<file path="src/rtl/fe_ctrl_pkg.sv">
// Shared types and constants for the Qu front-end sequencer.
package fe_ctrl_pkg;

    localparam int QU_PC_WIDTH     = 32;
    localparam int FE_BOOT_CYCLES  = 4;
    localparam int FE_FLUSH_CYCLES = 2;

    // Encoding 2'd3 is reserved and never accepted.
    typedef enum logic [1:0] {
        RD_BR  = 2'd0,
        RD_JMP = 2'd1,
        RD_EXC = 2'd2
    } redirect_type_t;

    typedef enum logic [2:0] {
        FE_BOOT     = 3'd0,
        FE_RUN      = 3'd1,
        FE_REDIRECT = 3'd2,
        FE_FLUSH    = 3'd3,
        FE_DRAIN    = 3'd4,
        FE_HALT     = 3'd5
    } fe_state_t;

    // True for the three defined redirect encodings.
    function automatic logic redirect_type_legal(input logic [1:0] rtype);
        return (rtype != 2'd3);
    endfunction

endpackage

</file>
<file path="src/rtl/fe_ctrl.sv">
// Front-end sequencer: boot hold-off, redirect/flush sequencing,
// back-pressure stalls and drain-to-halt for the fetch..rename pipeline.
module fe_ctrl
    import fe_ctrl_pkg::*;
#(
    parameter int PC_WIDTH     = QU_PC_WIDTH,
    parameter int BOOT_CYCLES  = FE_BOOT_CYCLES,
    parameter int FLUSH_CYCLES = FE_FLUSH_CYCLES
) (
    input  logic                clk,
    input  logic                rst,
    input  logic                redirect_valid,
    input  logic [1:0]          redirect_type,
    input  logic [PC_WIDTH-1:0] redirect_pc,
    output logic                redirect_ready,
    input  logic                halt_req,
    output logic                halted,
    input  logic                rob_full,
    input  logic                res_st_full,
    input  logic                map_full,
    input  logic                imem_wait,
    input  logic                fifo_if_id_empty,
    input  logic                fifo_id_mp_empty,
    input  logic                fifo_mp_rn_empty,
    output logic                if_en,
    output logic                id_en,
    output logic                stall,
    output logic                if_stall,
    output logic                id_stall,
    output logic                mp_stall,
    output logic                rn_stall,
    output logic                branch,
    output logic                jump,
    output logic                exception,
    output logic [PC_WIDTH-1:0] pc_override,
    output logic                flush
);

    localparam int CNT_MAX   = (BOOT_CYCLES > FLUSH_CYCLES) ? BOOT_CYCLES : FLUSH_CYCLES;
    localparam int CNT_WIDTH = $clog2(CNT_MAX + 1);

    fe_state_t            state_r;
    fe_state_t            state_nx_s;
    fe_state_t            out_state_s;
    logic [CNT_WIDTH-1:0] cnt_r;
    logic [CNT_WIDTH-1:0] cnt_nx_s;
    redirect_type_t       lat_type_r;
    logic [PC_WIDTH-1:0]  lat_pc_r;
    logic                 ready_s;
    logic                 accept_s;
    logic                 drained_s;
    logic                 bp_rn_s;
    logic                 bp_mp_s;

    assign accept_s  = redirect_valid && ready_s;
    assign drained_s = fifo_if_id_empty && fifo_id_mp_empty && fifo_mp_rn_empty;
    assign bp_rn_s   = rob_full || res_st_full;
    assign bp_mp_s   = bp_rn_s || map_full;

    // Reset forces BOOT outputs immediately so no pulse leaks into the reset cycle.
    always_comb begin
        if (!rst) begin
            out_state_s = FE_BOOT;
        end else begin
            out_state_s = state_r;
        end
    end

    // Redirect acceptance: open in RUN/DRAIN; only an exception may pre-empt a non-exception recovery.
    always_comb begin
        ready_s = 1'b0;
        case (out_state_s)
            FE_RUN, FE_DRAIN:     ready_s = redirect_type_legal(redirect_type);
            FE_REDIRECT, FE_FLUSH: ready_s = (redirect_type == RD_EXC) && (lat_type_r != RD_EXC);
            default:              ready_s = 1'b0;
        endcase
    end

    // State, shared boot/flush counter and redirect latch.
    always_ff @(posedge clk) begin
        if (!rst) begin
            state_r    <= FE_BOOT;
            cnt_r      <= '0;
            lat_type_r <= RD_BR;
            lat_pc_r   <= '0;
        end else begin
            state_r <= state_nx_s;
            cnt_r   <= cnt_nx_s;
            if (accept_s) begin
                lat_type_r <= redirect_type_t'(redirect_type);
                lat_pc_r   <= redirect_pc;
            end else begin
                lat_type_r <= lat_type_r;
                lat_pc_r   <= lat_pc_r;
            end
        end
    end

    // Next-state and counter sequencing.
    always_comb begin
        state_nx_s = state_r;
        cnt_nx_s   = cnt_r;
        case (state_r)
            FE_BOOT: begin
                if (cnt_r == CNT_WIDTH'(BOOT_CYCLES - 1)) begin
                    state_nx_s = FE_RUN;
                    cnt_nx_s   = '0;
                end else begin
                    cnt_nx_s = cnt_r + CNT_WIDTH'(1);
                end
            end
            FE_RUN: begin
                if (accept_s) begin
                    state_nx_s = FE_REDIRECT;
                    cnt_nx_s   = '0;
                end else if (halt_req) begin
                    state_nx_s = FE_DRAIN;
                end else begin
                    state_nx_s = FE_RUN;
                end
            end
            FE_REDIRECT: begin
                cnt_nx_s = '0;
                if (accept_s) begin
                    state_nx_s = FE_REDIRECT;
                end else begin
                    state_nx_s = FE_FLUSH;
                end
            end
            FE_FLUSH: begin
                if (accept_s) begin
                    state_nx_s = FE_REDIRECT;
                    cnt_nx_s   = '0;
                end else if (cnt_r == CNT_WIDTH'(FLUSH_CYCLES - 1)) begin
                    state_nx_s = FE_RUN;
                    cnt_nx_s   = '0;
                end else begin
                    cnt_nx_s = cnt_r + CNT_WIDTH'(1);
                end
            end
            FE_DRAIN: begin
                if (accept_s) begin
                    state_nx_s = FE_REDIRECT;
                    cnt_nx_s   = '0;
                end else if (!halt_req) begin
                    state_nx_s = FE_RUN;
                end else if (drained_s) begin
                    state_nx_s = FE_HALT;
                end else begin
                    state_nx_s = FE_DRAIN;
                end
            end
            FE_HALT: begin
                if (!halt_req) begin
                    state_nx_s = FE_RUN;
                end else begin
                    state_nx_s = FE_HALT;
                end
            end
            default: begin
                state_nx_s = FE_BOOT;
                cnt_nx_s   = '0;
            end
        endcase
    end

    // Moore output decode; only RUN/DRAIN stage stalls follow the back-pressure inputs.
    always_comb begin
        if_en          = 1'b0;
        id_en          = 1'b0;
        stall          = 1'b1;
        if_stall       = 1'b1;
        id_stall       = 1'b1;
        mp_stall       = 1'b1;
        rn_stall       = 1'b1;
        branch         = 1'b0;
        jump           = 1'b0;
        exception      = 1'b0;
        pc_override    = '0;
        flush          = 1'b1;
        halted         = 1'b0;
        redirect_ready = ready_s;
        case (out_state_s)
            FE_RUN, FE_DRAIN: begin
                if_en    = (out_state_s == FE_RUN);
                id_en    = 1'b1;
                stall    = 1'b0;
                flush    = 1'b0;
                if_stall = imem_wait;
                rn_stall = bp_rn_s;
                mp_stall = bp_mp_s;
                id_stall = bp_mp_s;
            end
            FE_REDIRECT: begin
                branch      = (lat_type_r == RD_BR);
                jump        = (lat_type_r == RD_JMP);
                exception   = (lat_type_r == RD_EXC);
                pc_override = lat_pc_r;
            end
            FE_HALT: begin
                halted = 1'b1;
                flush  = 1'b0;
            end
            FE_FLUSH: begin
                flush = 1'b1;
            end
            default: begin
                flush = 1'b1;
            end
        endcase
    end

endmodule

</file>
<file path="config.mk">
export PLATFORM = ihp-sg13g2
export DESIGN_NAME = fe_ctrl
export DESIGN_NICKNAME = d
export VERILOG_FILES = /design/src/rtl/fe_ctrl_pkg.sv /design/src/rtl/fe_ctrl.sv
export SDC_FILE = /design/constraint.sdc
export NUM_CORES = 1
export LEC_CHECK = 0
export BUFFER_PORTS_ARGS = -buffer_cell sg13g2_buf_2
export CORE_ASPECT_RATIO = 0.9
export CORE_UTILIZATION = 50
export CTS_BUF_LIST = sg13g2_buf_8 sg13g2_buf_16
export DETAILED_ROUTE_END_ITERATION = 10
export GPL_TIMING_DRIVEN = 0
export PLACE_DENSITY = 0.9
export SKIP_LAST_GASP = 1
export SLEW_MARGIN = 10
export SYNTH_ARGS = -nofsm -noshare
export SYNTH_HDL_FRONTEND = slang
export SYNTH_SLANG_ARGS = --single-unit
</file>
<file path="constraint.sdc">
create_clock -name clk -period 1.4 [get_ports clk]
set_input_delay 0.21 -clock clk [delete_from_list [all_inputs] [get_ports clk]]
set_output_delay 0.21 -clock clk [all_outputs]
set_load 0.05 [all_outputs]
</file>
==> metrics.csv <==
metric;value;unit
synth_top_area_share;47.7;%
nWellTaps;0;
hold_viol;0;
grt_pass1_wl;14800;µm
crit_path_start_kind;flip-flop;
synth_seq_area_share;47.7;%
final_max_slew_viol_count;0;
cts_made_buffers;9;
synth_top_area_cell;dfrbpq_1;
rsz0062_at_grt;yes;
cts_tree;built;
timing.fmax;719;MHz
fill_cells;295;
syn-mean-instance-area;17.8;µm²
clockBufferDepth;2;
critPathRequiredTime;1.19;ns
placed_area;0.00534;mm²
initial_core_util;52.0;%
fin_util;78.5;%
combPwrFrac;18.2;%
min_period;1.39;ns
p_int;0.00241;W
grt_pass1_vias;2180;
syn2layout_area_growth;51.0;%
clockPowerShare;25.1;%
ys_ff_latch;40;
antenna_cells;0;
worst_pin_slew;0.182;ns
viasPerCell;5.18;
ys_top_cells_by_area;dfrbpq_1 48%, mux2_1 15%, and2_1 15%;
ant_nets;0;
num_rows;22;
p_switching;0.000596;W
drive_above_1_share;33.7;%
synth.cell_area;0.00411;mm²
crit_type;reg2out;
powerDensity;484;mW/mm²
finalInstanceArea;0.00621;mm²
antenna_found_initial;0;
wirelength;9890;µm
cap_violations;0;
irDropWorstVdd;3.21;mV
clock_latency;0.17;ns
seqPwrFrac;56.7;%
p_sw_share;19.9;%
finalCritPeriodShare;99.3;%
gp_congestion;0.553;
ys_types;27;
die_h;121;µm
cts.clk_slew.worst_paths;0.03;ns
cts_max_level;3;
relSlewSlack;92.7;%
final_common_cell;and2_1;
cts-root-buf;buf_8;
grt_overflow;0;
setup_violations;0;
finClkSkew;0.00343;ns
syn_inst;231;
ios;90;
critPathMaxFanout;5;
track_usage;8.52;%
drv_fanout;0;
cts_sinks;40;
synth_warnings;1;
die_w;131;µm
p_leak;173;nW
dp_hpwl;7050;µm
drt-initial-drc-count;127;
core-area;0.00790;mm²
status;finished clean;
dr.pass1.iters;4;
wl_per_cell;24.8;µm
end_kind;primary output;
portBuffers;88;
layout_common_cells;66 x and2_1, 60 x buf_2, 44 x buf_8;
worstPathArrival;1.18;ns
dr_total_vias;2061;
grt_max_degree;9;
nets;445;
dieArea;0.0158;mm²
worstHoldPathType;in2reg;
drc_errors;0;
-- registers in the layout, indices dropped and copies added (netlist names) --
register    flops
cnt_r           3
lat_pc_r       32
lat_type_r      2
state_r         3
-- repair_timing --
| action | 4_1_cts | 5_1_grt |
|---|---|---|
| setup buffers | 18 | 5 |
| hold buffers | 0 | 0 |
| pin swaps | 6 | 8 |
| resized for setup | 70 | 26 |
| gates cloned | 0 | 0 |
| setup endpoints to repair | 76 | 62 |
-- critical path, cell delays in order, from the launching register on --
cell,delay (ns)
dfrbpq_2,0.21
xnor2_1,0.16
nor2_2,0.12
inv_4,0.04
or3_2,0.17
or2_2,0.15
buf_8,0.08
buf_16,0.07
-- final timing paths --
path              startpoint  slack (ns)      endpoint  depth (start not counted)
hold / removal      halt_req        0.21    state_r[2]                          2
setup reg to reg  state_r[1]        0.03  lat_pc_r[27]                         10
hold reg to reg     cnt_r[2]        0.33      cnt_r[2]                          2
setup / recovery  state_r[0]        0.01      mp_stall                          7
-- kinds of logic after synthesis --
family,Yosys count,share of synthesized area (%)
simple gates,117,26.3
flops,40,47.7
mux,35,15.5
buf+inv,23,6.76
compound gates,14,3.31
xor+xnor,1,0.353
other cells,1,0.177
-- cells in the mapped netlist --
| library cell | instances |
|---|---|
| a21oi_1 | 4 |
| buf_1 | 9 |
| o21ai_1 | 7 |
| nand4_1 | 4 |
| nor2_1 | 6 |
| nor2b_1 | 5 |
| a21o_1 | 2 |
| nor3_1 | 4 |
| nor3_2 | 1 |
| and2_1 | 68 |
| buf_8 | 6 |
| inv_1 | 5 |
| buf_4 | 3 |
| and4_1 | 1 |
| a22oi_1 | 1 |
| xnor2_1 | 1 |
| dfrbpq_1 | 40 |
| nand2b_1 | 4 |
| or2_1 | 4 |
| or2_2 | 1 |
| nand3b_1 | 2 |
| and3_1 | 3 |
| nand2_1 | 8 |
| nand3_1 | 5 |
| tiehi | 1 |
| mux2_1 | 35 |
| or3_1 | 1 |
-- area by class of cell --
cell class / count / area [µm²] / share of cell area [%]
sequential: 40 / 1970 / 31.7
multi-input combinational: 167 / 1890 / 30.5
timing repair buffer: 122 / 1530 / 24.7
tie: 40 / 290 / 4.68
buffer: 15 / 279 / 4.50
clock buffer: 9 / 212 / 3.42
inverter: 5 / 32.7 / 0.526
-- power groups by stage --
| stage | clock, W | combinational (W) | sequential (W) |
|---|---|---|---|
| after floorplan | 0 | 0.000381 | 0.00169 |
| after global placement | 0 | 0.000483 | 0.00170 |
| after detailed placement | 0 | 0.000506 | 0.00170 |
| after CTS | 0.000770 | 0.000542 | 0.00169 |
| after global routing | 0.000809 | 0.000596 | 0.00171 |
| final | 0.000754 | 0.000547 | 0.00170 |
-- through the flow --
stage,hold WS [ns],TNS [ns],cells,total power [W],setup slack [ns]
2_1_floorplan,0.289,-0.337,270,0.00207,-0.230
3_3_place_gp,0.311,0,358,0.00218,0.0343
3_5_place_dp,0.312,-12.94,373,0.00221,-0.336
4_1_cts,0.209,-0.0225,397,0.00301,-0.0190
5_1_grt,0.208,-0.803,398,0.00312,-0.0833
6_report,0.214,0,398,0.00300,0.00982
-- routing by layer --
layer | up-vias | global-route usage, % | routed length (µm)
Metal1 | 1092 | - | -
Metal2 | 916 | 23.0 | 5490
Metal3 | 53 | 12.7 | 4030
Metal4 | 0 | 0 | 371
Metal5 | - | 0 | 0
(Power assumes the default switching activity.)
